### config.mk
export PLATFORM = asap7
export DESIGN_NAME = lb_uart_rx_engine_flat
export DESIGN_NICKNAME = d
export VERILOG_FILES = /design/src/rtl/lb_uart_rx_engine_if.sv /design/src/rtl/lb_uart_rx_engine.sv /design/src/flat_wrapper.sv
export SDC_FILE = /design/constraint.sdc
export NUM_CORES = 1
export LEC_CHECK = 0
export ABC_AREA = 1
export BUFFER_PORTS_ARGS = -buffer_cell BUFx2_ASAP7_75t_R
export CAP_MARGIN = 5
export CORE_UTILIZATION = 30
export CORNER = TC
export DETAILED_ROUTE_END_ITERATION = 8
export PLACE_DENSITY_LB_ADDON = 0.12
export SLEW_MARGIN = 10
export SYNTH_ARGS = -nofsm -noshare
export SYNTH_HDL_FRONTEND = slang
export SYNTH_SLANG_ARGS = --single-unit
### constraint.sdc
# times in ps, capacitances in fF
create_clock -name clk -period 830 [get_ports clk]
set_input_delay 83 -clock clk [delete_from_list [all_inputs] [get_ports clk]]
set_output_delay 83 -clock clk [all_outputs]
set_load 1 [all_outputs]
### src/rtl/lb_uart_rx_engine_if.sv
// Host-side local bus of the UART receiver.
//   cs, rd      : host chip select and read strobe (cs&rd for one clk consumes the byte)
//   data        : last received byte
//   rxrdy       : an unread byte is held in data
//   perr/ferr   : parity / framing error of the held byte
//   ovf         : a byte completed while the previous one was still unread
// master = host, slave = receiver.
interface lb_uart_rx_engine_if;
  logic       cs;
  logic       rd;
  logic [7:0] data;
  logic       rxrdy;
  logic       perr;
  logic       ferr;
  logic       ovf;

  modport master (output cs, rd, input data, rxrdy, perr, ferr, ovf);
  modport slave  (input cs, rd, output data, rxrdy, perr, ferr, ovf);
endinterface

### src/rtl/lb_uart_rx_engine.sv
// UART receiver. Oversamples rx at 16x the selected baud rate, deframes
// start / 7-8 data bits / optional parity / stop, and holds one byte for the
// host, tagged with parity, framing and overrun errors.
// Ports:
//   clk, reset   : system clock, synchronous active-high reset
//   bus          : host local bus (cs/rd in; data/rxrdy/perr/ferr/ovf out)
//   rx           : asynchronous serial input, idles high
//   bit8         : 1 = 8 data bits, 0 = 7 data bits
//   parity_en    : parity bit follows data
//   odd_n_even   : 1 = odd parity, 0 = even
//   baud_val     : baud select, 0..11 = 300..921600, 12..15 = 921600
module lb_uart_rx_engine #(
  parameter int CLK_FREQ = 100_000_000
) (
  input  logic                 clk,
  input  logic                 reset,
  lb_uart_rx_engine_if.slave   bus,
  input  logic                 rx,
  input  logic                 bit8,
  input  logic                 parity_en,
  input  logic                 odd_n_even,
  input  logic [3:0]           baud_val
);

  // round(CLK_FREQ / (16*baud)), never below one clock
  function automatic int div_of(input int baud);
    int d;
    d = (CLK_FREQ + 8 * baud) / (16 * baud);
    return (d < 1) ? 1 : d;
  endfunction

  function automatic logic [11:0][31:0] build_tab();
    logic [11:0][31:0] t;
    t[0]  = 32'(div_of(300));
    t[1]  = 32'(div_of(1200));
    t[2]  = 32'(div_of(2400));
    t[3]  = 32'(div_of(4800));
    t[4]  = 32'(div_of(9600));
    t[5]  = 32'(div_of(19200));
    t[6]  = 32'(div_of(38400));
    t[7]  = 32'(div_of(57600));
    t[8]  = 32'(div_of(115200));
    t[9]  = 32'(div_of(230400));
    t[10] = 32'(div_of(460800));
    t[11] = 32'(div_of(921600));
    return t;
  endfunction

  localparam logic [11:0][31:0] DIV_TAB = build_tab();
  localparam int DW = $clog2(div_of(300) + 1);

  typedef enum logic [2:0] {IDLE, START, DATA, PARITY, STOP} state_t;

  state_t          state_q, state_n;
  logic [1:0]      rx_sync;
  logic            rxs;
  logic            bit8_q, par_en_q, odd_q;
  logic [3:0]      baud_q;
  logic [DW-1:0]   div_val, div_cnt;
  logic [3:0]      s_cnt;
  logic [2:0]      bit_cnt;
  logic [7:0]      shreg, asm_byte;
  logic            par_bad;
  logic            brk_wait;
  logic [7:0]      data_q;
  logic            rxrdy_q, perr_q, ferr_q, ovf_q;
  logic            tick, mid_tick, end_tick;
  logic            start_det, shift_en, par_smp, done;
  logic            rd_eff;

  assign rxs = rx_sync[1];

  always_comb begin
    div_val = DIV_TAB[11][DW-1:0];
    if (baud_q < 4'd12) div_val = DIV_TAB[baud_q][DW-1:0];
  end

  assign tick     = (state_q != IDLE) && (div_cnt == div_val - DW'(1));
  assign mid_tick = tick && (s_cnt == 4'd7);
  assign end_tick = tick && (s_cnt == 4'd15);
  // 7-bit frames leave the byte in shreg[7:1]
  assign asm_byte = bit8_q ? shreg : {1'b0, shreg[7:1]};
  assign rd_eff   = bus.cs && bus.rd && rxrdy_q;

  // next state and per-cycle strobes
  always_comb begin
    state_n   = state_q;
    start_det = 1'b0;
    shift_en  = 1'b0;
    par_smp   = 1'b0;
    done      = 1'b0;
    case (state_q)
      IDLE:   if (!rxs && !brk_wait) begin
                start_det = 1'b1;
                state_n   = START;
              end
      START:  if (mid_tick) state_n = rxs ? IDLE : DATA;
      DATA:   if (end_tick) begin
                shift_en = 1'b1;
                if (bit_cnt == (bit8_q ? 3'd7 : 3'd6))
                  state_n = par_en_q ? PARITY : STOP;
              end
      PARITY: if (end_tick) begin
                par_smp = 1'b1;
                state_n = STOP;
              end
      STOP:   if (end_tick) begin
                done    = 1'b1;
                state_n = IDLE;
              end
      default: state_n = IDLE;
    endcase
  end

  always_ff @(posedge clk) begin
    if (reset) state_q <= IDLE;
    else       state_q <= state_n;
  end

  always_ff @(posedge clk) begin
    if (reset) begin
      rx_sync  <= 2'b11;
      bit8_q   <= 1'b0;
      par_en_q <= 1'b0;
      odd_q    <= 1'b0;
      baud_q   <= '0;
      div_cnt  <= '0;
      s_cnt    <= '0;
      bit_cnt  <= '0;
      shreg    <= '0;
      par_bad  <= 1'b0;
      brk_wait <= 1'b0;
      data_q   <= '0;
      rxrdy_q  <= 1'b0;
      perr_q   <= 1'b0;
      ferr_q   <= 1'b0;
      ovf_q    <= 1'b0;
    end else begin
      rx_sync <= {rx_sync[0], rx};

      if (start_det) begin
        bit8_q   <= bit8;
        par_en_q <= parity_en;
        odd_q    <= odd_n_even;
        baud_q   <= baud_val;
        div_cnt  <= '0;
        s_cnt    <= '0;
        bit_cnt  <= '0;
        par_bad  <= 1'b0;
      end else if (state_q != IDLE) begin
        div_cnt <= tick ? '0 : div_cnt + DW'(1);
        // realign the 16x phase to mid-bit once the start bit is confirmed
        if (state_q == START && mid_tick) s_cnt <= '0;
        else if (tick)                    s_cnt <= s_cnt + 4'd1;
      end

      if (shift_en) begin
        shreg   <= {rxs, shreg[7:1]};
        bit_cnt <= bit_cnt + 3'd1;
      end
      if (par_smp) par_bad <= rxs ^ (^asm_byte) ^ odd_q;

      // a low stop bit may be a break: re-arm only after the line goes high
      if (state_q == IDLE && rxs) brk_wait <= 1'b0;

      if (done) begin
        data_q   <= asm_byte;
        rxrdy_q  <= 1'b1;
        perr_q   <= par_bad;
        ferr_q   <= !rxs;
        brk_wait <= !rxs;
        if (rd_eff)       ovf_q <= 1'b0;
        else if (rxrdy_q) ovf_q <= 1'b1;
      end else if (rd_eff) begin
        rxrdy_q <= 1'b0;
        perr_q  <= 1'b0;
        ferr_q  <= 1'b0;
        ovf_q   <= 1'b0;
      end
    end
  end

  assign bus.data  = data_q;
  assign bus.rxrdy = rxrdy_q;
  assign bus.perr  = perr_q;
  assign bus.ferr  = ferr_q;
  assign bus.ovf   = ovf_q;

endmodule

### src/flat_wrapper.sv
// flat-port wrapper written by rule: the top's interface ports become plain ports
module lb_uart_rx_engine_flat 
#(
  parameter int CLK_FREQ = 100_000_000
)
  (clk, reset, rx, bit8, parity_en, odd_n_even, baud_val, bus_cs, bus_rd, bus_data, bus_rxrdy, bus_perr, bus_ferr, bus_ovf);
  lb_uart_rx_engine_if bus_i ();
  input  logic clk;
  input  logic reset;
  input  logic rx;
  input  logic bit8;
  input  logic parity_en;
  input  logic odd_n_even;
  input  logic [3:0] baud_val;
  input wire logic [$bits(bus_i.cs)-1:0] bus_cs;
  input wire logic [$bits(bus_i.rd)-1:0] bus_rd;
  output wire logic [$bits(bus_i.data)-1:0] bus_data;
  output wire logic [$bits(bus_i.rxrdy)-1:0] bus_rxrdy;
  output wire logic [$bits(bus_i.perr)-1:0] bus_perr;
  output wire logic [$bits(bus_i.ferr)-1:0] bus_ferr;
  output wire logic [$bits(bus_i.ovf)-1:0] bus_ovf;
  assign bus_i.cs = bus_cs;
  assign bus_i.rd = bus_rd;
  assign bus_data = bus_i.data;
  assign bus_rxrdy = bus_i.rxrdy;
  assign bus_perr = bus_i.perr;
  assign bus_ferr = bus_i.ferr;
  assign bus_ovf = bus_i.ovf;
  lb_uart_rx_engine #(.CLK_FREQ(CLK_FREQ)) u_core (.clk(clk), .reset(reset), .bus(bus_i), .rx(rx), .bit8(bit8), .parity_en(parity_en), .odd_n_even(odd_n_even), .baud_val(baud_val));
endmodule
==> reports/metrics.cfg, run 1 <==
[clock_tree]
h-tree-depth = 3
clkTransAtPathRegs_ps = 24
clock_latency_ps = 65
cts_buffers = 9
cts_hold_buf = 0
cts_setup_buffers = 0
cts_root_buf = BUFx4
cts_tree = done
cts.sinks = 70
clock_path_buffers = 2
postCtsResizedCells = 0

[pwr]
pwr-share-seq_pct = 40.2
vdd_drop_max_mv = 0.9210
p_switching_w = 0.00009042
p_leak_nw = 63.67
combPwrFrac_pct = 27.0
clock_power_share_pct = 32.8
power.share.switching_pct = 32.59
power.density_mw_per_mm2 = 3737
power.internal_w = 0.0001870

[outcome]
status = finished clean

[sta]
slew_viol_final = 0
finalSetupViolations = 0
fin_crit_sh_pct = 65.48
max_slew_margin_pct = 51.92
max_freq_mhz = 1840
worst_slew_pin_slew_ps = 153.9
final_hold_viol_count = 0
setup_tns_ps = 0
fin_skew_ps = 4.250
rsz0062_at_grt = false
post-route-min-period_ps = 543.5

[setup_path]
critPathKind = reg -> reg
slowest_stage = DFFHQNx1
path_delay_family = simple AND/OR/NAND/NOR gates
arrival_ps = 603
slowest_delay_ps = 85
crit_path_end_kind = register
cp_cell_sequence = NOR2x2 -> AOI21x1 -> INVx1 -> NAND2x1 -> INVx1 -> NAND2x1 -> NAND3x1 -> OAI21x1 -> INVx1 -> NAND3x1 -> NOR2x1 -> NAND3x1 -> NOR2x1 -> INVx2 -> AO21x1 -> NOR2x1
crit_fanout = 17
required_ps = 890
start_kind = register
crit_buf_inv = 4

[final_layout]
multi_input_area_sq_um = 42.09
syn2layout_area_growth_pct = 8.408
final-seq-area_sq_um = 20.41
layout.filler_cells = 1097
fin_nets = 601
diodes = 0
drive_gt1_share_pct = 21.72
final_cell_mix = INVx1 (98), DFFHQNx1 (70), NOR2x1 (69), NAND2x1 (53), AOI21x1 (42)
instances_no_fill = 704
final_common_cell = INVx1

[detailed_routing]
vias = 4269
postRouteAntennaNets = 0
drt-total-wl_microns = 1206
first_iter_violations = 76
route.detailed.drc = 0
viasPerCell = 6.064
first_pass_iters = 2
wl_per_cell_microns = 1.713

[yosys]
synth_cell_types = 35
ys_warn_count = 1
synthCells = 569
synth_fp_nets = 581
syn_area_sq_um = 68.50
synth-seq-cells = 70
yosysSeqAreaShare_pct = 29.80
synth.avg_cell_area_sq_um = 0.1204

[place]
place.detailed.hpwl_microns = 985.1
dp.cells = 688
globalplace.congestion = 0.5298
portBuffers = 23

[floorplanning]
dieArea_sq_um = 292.8
fp-row-count = 55
boundaryPins = 24
start_util_pct = 30.62
fp.dieW_microns = 17.11
coreArea_sq_um = 223.7
die_y_microns = 17.11

[global_routing]
grt.overflow.total = 0
grt_usage_pct = 5.218
grt_pass1_vias = 4209
grt_pass1_wl_microns = 1989
grt_max_degree = 29

[hold_path]
hp-class = in -> reg

[run]
max_cap_violations = 0

## Yosys cell counts (all sizes together)
master | instances | area (sq um)
XOR2 | 27 | 4.359
OAI21 | 32 | 3.732
NOR3 | 13 | 2.216
AOI211 | 2 | 0.3499
AND4 | 1 | 0.1021
DFFHQN | 70 | 20.41
OR2 | 2 | 0.1750
AOI21 | 42 | 4.899
XNOR2 | 5 | 0.8165
AOI22 | 1 | 0.1458
AO32 | 1 | 0.1166
AO22 | 2 | 0.2624
NAND3 | 16 | 2.829
AO21 | 33 | 2.887
OR4 | 1 | 0.1021
BUF | 14 | 1.458
NOR2 | 78 | 7.348
INV | 102 | 4.534
OA211 | 6 | 0.6998
AND2 | 20 | 1.750
OR3 | 1 | 0.08748
AND3 | 30 | 2.624
OA21 | 12 | 1.225
NAND2 | 58 | 5.365
## cell type report
cell class              count  area share (%)
flip-flops and latches     70           27.49
multi-input cells         383           56.69
inverters                 102           6.106
clock buffers              14           2.886
repair buffers             23           2.258
clock inverters             2          0.2553
well taps                 110           4.320
## cells by family (layout without fill, tap and decap cells)
family | Yosys count | count (layout) | synth area share [%]
buffers and inverters | 116 | 141 | 8.748
XOR/XNOR | 32 | 32 | 7.556
AO/OA/AOI/OAI | 131 | 131 | 20.90
flip-flops | 70 | 70 | 29.80
AND/OR/NAND/NOR | 220 | 220 | 32.99
## routing by layer
layer,part of all wire [%],wire length (microns),vias up,global-route usage [%]
M1,-,-,1834,-
M5,2.2,27,0,1.389
M2,48,576,2307,12.77
M7,0,0,-,0
M3,45,545,102,9.575
M4,4.7,57,26,1.804
M6,0,0,0,0
## metrics by stage
stage / utilization, % / hold slack [ps] / power [W] / setup slack (ps) / instance area, sq um
after detailed placement: 32.15 / 46.45 / 0.0001913 / 285.3 / 71.92
final: 33.19 / 38.77 / 0.0002775 / 286.5 / 74.26
after global routing: 33.19 / 35.35 / 0.0002868 / 253.7 / 74.26
after global placement: 32.15 / 45.98 / 0.0001912 / 292.4 / 71.92
after floorplan: - / 45.68 / 0.0001840 / 368.6 / 68.50
after CTS: 33.19 / 36.57 / 0.0002803 / 284.7 / 74.26
## power by group through the flow
stage	sequential [W]	combinational, W	clock [W]
final	0.000112	0.0000748	0.0000911
after global routing	0.000112	0.0000791	0.0000958
after CTS	0.000112	0.0000755	0.0000932
after detailed placement	0.000116	0.0000754	0
after global placement	0.000116	0.0000754	0
after floorplan	0.000114	0.0000696	0
## worst paths after layout
check,from,end,slack (ps),depth (start not counted)
worst max register to register,u_core.baud_q[3],u_core.bit_cnt[0],287,16
worst max-delay path,u_core.baud_q[3],u_core.bit_cnt[0],287,16
worst min-delay path,rx,u_core.rx_sync[0],39,2
worst min register to register,u_core.rx_sync[0],u_core.rx_sync[1],46,1
Note: power is estimated with default switching activity, not from simulation.
==> run 2: changes to the inputs <==
- clock period: 830 -> 500 ps (I/O delays scaled with it)
==> run 2 against run 1 <==
Worst setup slack lost 260 ps. Cell count increased by 2.8%. Cell area increased by 2.3%. Highest routed layer unchanged. Clock power up 32%. Register-to-register slack lost 260 ps. Hold slack worse by 33 ps. Die area stayed put.
==> reports/metrics.cfg, run 2 (synthesized netlist as in run 1, its figures left out) <==
[floorplanning]
fp.dieW_microns = 17.11  ; unchanged
fp-row-count = 55  ; unchanged
coreArea_sq_um = 223.7  ; unchanged
dieArea_sq_um = 292.8  ; unchanged
boundaryPins = 24  ; unchanged
die_y_microns = 17.11  ; unchanged
start_util_pct = 30.62  ; unchanged

[outcome]
status = finished clean  ; unchanged

[setup_path]
required_ps = 563  ; was 890 ps
crit_fanout = 8  ; was 17
crit_buf_inv = 3  ; was 4
slowest_stage = DFFHQNx2  ; was DFFHQNx1
cp_cell_sequence = NOR2x2 -> BUFx6f -> NOR2x1 -> NOR2x1 -> NAND2x1 -> INVx1 -> NAND2x2 -> XNOR2x1 -> NOR2x1 -> NAND3x2 -> NOR2x2 -> NAND2x2 -> NOR2x2 -> NAND2x1 -> BUFx3 -> AOI21x1  ; was NOR2x2 -> AOI21x1 -> INVx1 -> NAND2x1 -> INVx1 -> NAND2x1 -> NAND3x1 -> OAI21x1 -> INVx1 -> NAND3x1 -> NOR2x1 -> NAND3x1 -> NOR2x1 -> INVx2 -> AO21x1 -> NOR2x1
crit_path_end_kind = register  ; unchanged
path_delay_family = simple AND/OR/NAND/NOR gates  ; unchanged
start_kind = register  ; unchanged
path_depth = 16  ; unchanged
arrival_ps = 539  ; was 603 ps
critPathKind = reg -> reg  ; unchanged
ff2ff_path_depth = 16  ; unchanged
slowest_delay_ps = 79  ; was 85 ps

[sta]
final_hold_viol_count = 0  ; unchanged
setup_tns_ps = 0  ; unchanged
max_freq_mhz = 2098  ; was 1840 MHz
fin_skew_ps = 4.533  ; was 4.250 ps
worst_slew_pin_slew_ps = 150.6  ; was 153.9 ps
rsz0062_at_grt = false  ; unchanged
slew_viol_final = 0  ; unchanged
fin_hold_ws_ps = 5.912  ; was 38.77 ps
max_slew_margin_pct = 52.95  ; was 51.92%
finalSetupViolations = 0  ; unchanged
fin_ws_ps = 23.45  ; was 286.5 ps
post-route-min-period_ps = 476.6  ; was 543.5 ps
fin_crit_sh_pct = 95.31  ; was 65.48%

[final_layout]
final_common_cell = INVx1  ; unchanged
multi_input_area_sq_um = 42.24  ; was 42.09 sq um
layout.filler_cells = 1072  ; was 1,097
diodes = 0  ; unchanged
final-seq-area_sq_um = 20.43  ; was 20.41 sq um
syn2layout_area_growth_pct = 10.92  ; was 8.408%
final_cell_mix = INVx1 (98), DFFHQNx1 (69), NOR2x1 (68), NAND2x1 (54), AOI21x1 (42)  ; was INVx1 (98), DFFHQNx1 (70), NOR2x1 (69), NAND2x1 (53), AOI21x1 (42)
drive_gt1_share_pct = 24.43  ; was 21.72%
fin_nets = 621  ; was 601
final_core_util_pct = 33.96  ; was 33.19%

[clock_tree]
cts_buffers = 9  ; unchanged
h-tree-depth = 3  ; unchanged
clkTransAtPathRegs_ps = 26  ; was 24 ps
clock_path_buffers = 2  ; unchanged
clock_latency_ps = 65  ; about the same
cts_tree = done  ; unchanged
cts_root_buf = BUFx4  ; unchanged
cts.sinks = 70  ; unchanged

[detailed_routing]
viasPerCell = 6.010  ; was 6.064
vias = 4351  ; was 4,269
wl_per_cell_microns = 1.715  ; was 1.713 microns
first_pass_iters = 3  ; was 2
postRouteAntennaNets = 0  ; unchanged
drt-total-wl_microns = 1242  ; was 1206 microns
first_iter_violations = 106  ; was 76
route.detailed.drc = 0  ; unchanged

[pwr]
p_leak_nw = 66.28  ; was 63.67 nW
vdd_drop_max_mv = 1.435  ; was 0.9210 mV
power_w = 0.0004340  ; was 0.0002775 W
power.density_mw_per_mm2 = 5712  ; was 3737 mW/mm^2

[hold_path]
min_path_cells = 2  ; unchanged
hp-class = in -> reg  ; unchanged

[global_routing]
grt.overflow.total = 0  ; unchanged
grt_pass1_wl_microns = 2005  ; was 1989 microns
grt_pass1_vias = 4153  ; was 4,209
grt_max_degree = 29  ; unchanged
grt_usage_pct = 5.273  ; was 5.218%

[place]
place.detailed.hpwl_microns = 1010  ; was 985.1 microns
portBuffers = 23  ; unchanged
globalplace.congestion = 0.5427  ; was 0.5298
pre_cts_ws_ps = -1.987  ; was 285.3 ps

[run]
max_cap_violations = 0  ; unchanged

-- run 2: power by group --
group	internal (W)	switching, W	leakage, nW
clock	0.0000487	0.0000715	2.16
combinational	0.0000510	0.0000778	48.6
sequential	0.000177	0.00000824	15.5
total	0.000276	0.000158	66.3
-- run 2: metrics by stage --
step	std cells	instance area [sq um]
after floorplan	569	68.50
after global placement	697	72.77
after detailed placement	697	72.77
after CTS	715	75.12
after global routing	724	75.98
final	724	75.98
-- run 2: worst paths after layout --
| path | start | slack [ps] | end |
|---|---|---|---|
| worst min register to register | u_core.rx_sync[0] | 42 | u_core.rx_sync[1] |
| worst max-delay path | u_core.baud_q[3] | 23 | u_core.bus.data[5] |
| worst max register to register | u_core.baud_q[3] | 23 | u_core.bus.data[5] |
| worst min-delay path | bit8 | 6 | u_core.bit8_q |
-- run 2: area by class of cell --
| type | instances | share of cell area, % |
|---|---|---|
| Multi-Input combinational cell | 384 | 55.59 |
| Sequential cell | 70 | 26.89 |
| Inverter | 102 | 5.987 |
| Timing Repair Buffer | 42 | 4.452 |
| Tap cell | 110 | 4.222 |
| Clock buffer | 10 | 1.478 |
| Clock inverter | 6 | 1.382 |
-- run 2: routing by layer --
metal / routed length [microns] / global-route usage (%) / up-vias
M7: 0 / 0 / -
M6: 0 / 0 / 0
M5: 29 / 1.784 / 0
M4: 38 / 1.093 / 28
M3: 572 / 9.847 / 102
M2: 601 / 13.03 / 2345
M1: - / - / 1876
-- run 2: what timing repair did --
action,in CTS,in global routing
endpoints found under the setup margin,1,34
hold buffers,0,1
resized for setup,0,3
pin swaps,1,3
setup buffers,2,7
cloned,0,1
endpoints found under the hold margin,0,1
==> run 3: changes to the inputs <==
- clock period: 500 -> 476 ps (I/O delays scaled with it)
==> run 3 against run 2 <==
Clock-buffer cell count shrank 1. Sequential share of layout area shrank 0.38 points. Hold slack gained 3.5 ps. Non-clock buffer count grew 7. Utilization grew 0.46 points. Sequential power grew 5%. Routed wire length grew 0.48%. Cell area grew 1.3%. Flip-flop and latch count is the same. Critical endpoint is now u_core.bit_cnt[0]. Highest routed layer unchanged.
==> reports/metrics.cfg, run 3 (synthesized netlist as in run 1, its figures left out) <==
[outcome]
status = finished clean  ; unchanged

[final_layout]
fin_nets = 627  ; was 621
final_cell_mix = INVx1 (96), DFFHQNx1 (70), NOR2x1 (67), NAND2x1 (51), AOI21x1 (42)  ; was INVx1 (98), DFFHQNx1 (69), NOR2x1 (68), NAND2x1 (54), AOI21x1 (42)
drive_gt1_share_pct = 25.97  ; was 24.43%
syn2layout_area_growth_pct = 12.41  ; was 10.92%
diodes = 0  ; unchanged
final_core_util_pct = 34.42  ; was 33.96%
final_common_cell = INVx1  ; unchanged

[setup_path]
critical_path.most_common_cell = NOR2x1
start_kind = register  ; unchanged
cp_cell_sequence = BUFx3 -> OAI21x1 -> NOR2x2 -> NAND3x2 -> NOR2x2 -> NAND2x2 -> NOR2x1 -> OAI21x1 -> INVx1 -> NAND3x1 -> NOR2x1 -> NAND3x1 -> NOR2x1 -> BUFx3 -> INVx3 -> AO21x1 -> NOR2x1  ; was NOR2x2 -> BUFx6f -> NOR2x1 -> NOR2x1 -> NAND2x1 -> INVx1 -> NAND2x2 -> XNOR2x1 -> NOR2x1 -> NAND3x2 -> NOR2x2 -> NAND2x2 -> NOR2x2 -> NAND2x1 -> BUFx3 -> AOI21x1
crit_buf_inv = 4  ; was 3
critPathKind = reg -> reg  ; unchanged
arrival_ps = 522  ; was 539 ps
path_delay_family = simple AND/OR/NAND/NOR gates  ; unchanged
required_ps = 541  ; was 563 ps
crit_path_end_kind = register  ; unchanged
slowest_stage = DFFHQNx1  ; was DFFHQNx2
crit_fanout = 11  ; was 8
ff2ff_path_depth = 17  ; was 16
path_depth = 17  ; was 16
slowest_delay_ps = 74  ; was 79 ps

[clock_tree]
cts_root_buf = BUFx4  ; unchanged
cts.sinks = 70  ; unchanged
cts_tree = done  ; unchanged
clock_latency_ps = 67  ; was 65 ps
clock_path_buffers = 2  ; unchanged
h-tree-depth = 3  ; unchanged
clkTransAtPathRegs_ps = 29  ; was 26 ps
cts_buffers = 9  ; unchanged

[detailed_routing]
viasPerCell = 5.988  ; was 6.010
dr_wl_m3_microns = 573  ; was 572 microns
route.detailed.drc = 0  ; unchanged
vias = 4371  ; was 4,351
m4_wirelength_microns = 46  ; was 38 microns
wl_m2_microns = 600  ; was 601 microns
first_iter_violations = 66  ; was 106
wl_per_cell_microns = 1.710  ; was 1.715 microns
postRouteAntennaNets = 0  ; unchanged
drt-total-wl_microns = 1248  ; was 1242 microns
first_pass_iters = 3  ; unchanged

[floorplanning]
fp-row-count = 55  ; unchanged
fp.dieW_microns = 17.11  ; unchanged
die_y_microns = 17.11  ; unchanged
coreArea_sq_um = 223.7  ; unchanged
dieArea_sq_um = 292.8  ; unchanged
boundaryPins = 24  ; unchanged
start_util_pct = 30.62  ; unchanged

[hold_path]
min_path_cells = 2  ; unchanged
hp-class = in -> reg  ; unchanged

[sta]
finalSetupViolations = 0  ; unchanged
slew_viol_final = 0  ; unchanged
final_hold_viol_count = 0  ; unchanged
post-route-min-period_ps = 456.6  ; was 476.6 ps
fin_crit_sh_pct = 95.92  ; was 95.31%
rsz0062_at_grt = true  ; was false
setup_tns_ps = 0  ; unchanged
worst_slew_pin_slew_ps = 86.60  ; was 150.6 ps
max_slew_margin_pct = 72.94  ; was 52.95%
fin_skew_ps = 5.207  ; was 4.533 ps
max_freq_mhz = 2190  ; was 2098 MHz

[place]
globalplace.congestion = 0.5290  ; was 0.5427
portBuffers = 23  ; unchanged
place.detailed.hpwl_microns = 1032  ; was 1010 microns

[global_routing]
grt_pass1_wl_microns = 2031  ; was 2005 microns
grt_max_degree = 24  ; was 29
grt_usage_pct = 5.322  ; was 5.273%
grt_pass1_vias = 4184  ; was 4,153
grt.overflow.total = 0  ; unchanged

[pwr]
power.density_mw_per_mm2 = 6009  ; was 5712 mW/mm^2
vdd_drop_max_mv = 1.623  ; was 1.435 mV
p_leak_nw = 67.79  ; was 66.28 nW
power_w = 0.0004626  ; was 0.0004340 W

[run]
max_cap_violations = 0  ; unchanged

==> run 3: final timing paths <==
path,from,slack (ps),endpoint
worst max-delay path,u_core.baud_q[3],19,u_core.bit_cnt[0]
worst min-delay path,odd_n_even,9,u_core.odd_q
worst max register to register,u_core.baud_q[3],19,u_core.bit_cnt[0]
worst min register to register,u_core.rx_sync[0],45,u_core.rx_sync[1]
==> run 3: final cells by class <==
| type | instances | area [sq um] |
|---|---|---|
| clock buffers | 9 | 0.9185 |
| clock inverters | 7 | 1.473 |
| fillers | 1130 | 146.7 |
| inverters | 102 | 4.578 |
| multi-input cells | 383 | 42.33 |
| flip-flops and latches | 70 | 20.41 |
| well taps | 110 | 3.208 |
| repair buffers | 49 | 4.082 |
==> run 3: worst register-to-register path, stage by stage, from the launching register on <==
cell	delay (ps)
DFFHQNx1	74
BUFx3	34
OAI21x1	23
NOR2x2	22
NAND3x2	37
NOR2x2	24
NAND2x2	18
NOR2x1	14
OAI21x1	18
INVx1	15
NAND3x1	21
NOR2x1	18
NAND3x1	23
NOR2x1	22
BUFx3	34
INVx3	26
AO21x1	24
NOR2x1	10
==> run 3: metrics by stage <==
step	hold WS (ps)	instances	area, sq um	setup slack, ps
after floorplan	45.68	569	68.50	14.61
after global placement	46.62	702	73.15	6.198
after detailed placement	46.04	702	73.15	1.462
after CTS	6.448	721	75.76	0.3370
after global routing	5.381	730	77.00	-5.756
final	9.452	730	77.00	19.41
==> run 3: report_power, final <==
group	internal, W	switching [W]	leakage, nW	total (W)
sequential	0.000185	0.00000859	15.4	0.000194
combinational	0.0000552	0.0000831	50.1	0.000138
clock	0.0000462	0.0000842	2.24	0.000130
==> run 3: what timing repair did <==
item | in CTS | in global routing
setup endpoints to repair | 1 | 35
resized for setup | 0 | 8
pin swaps | 1 | 4
hold endpoints to repair | 3 | 0
hold buffers | 3 | 0
setup buffers | 0 | 9
==> run 3: metal layers <==
layer / up-vias / track usage, % / part of all wire (%)
M1: 1888 / - / -
M2: 2348 / 13.23 / 48
M3: 107 / 9.927 / 46
M4: 28 / 1.172 / 3.7
M5: 0 / 1.648 / 2.2
M6: 0 / 0 / 0
M7: - / 0 / 0
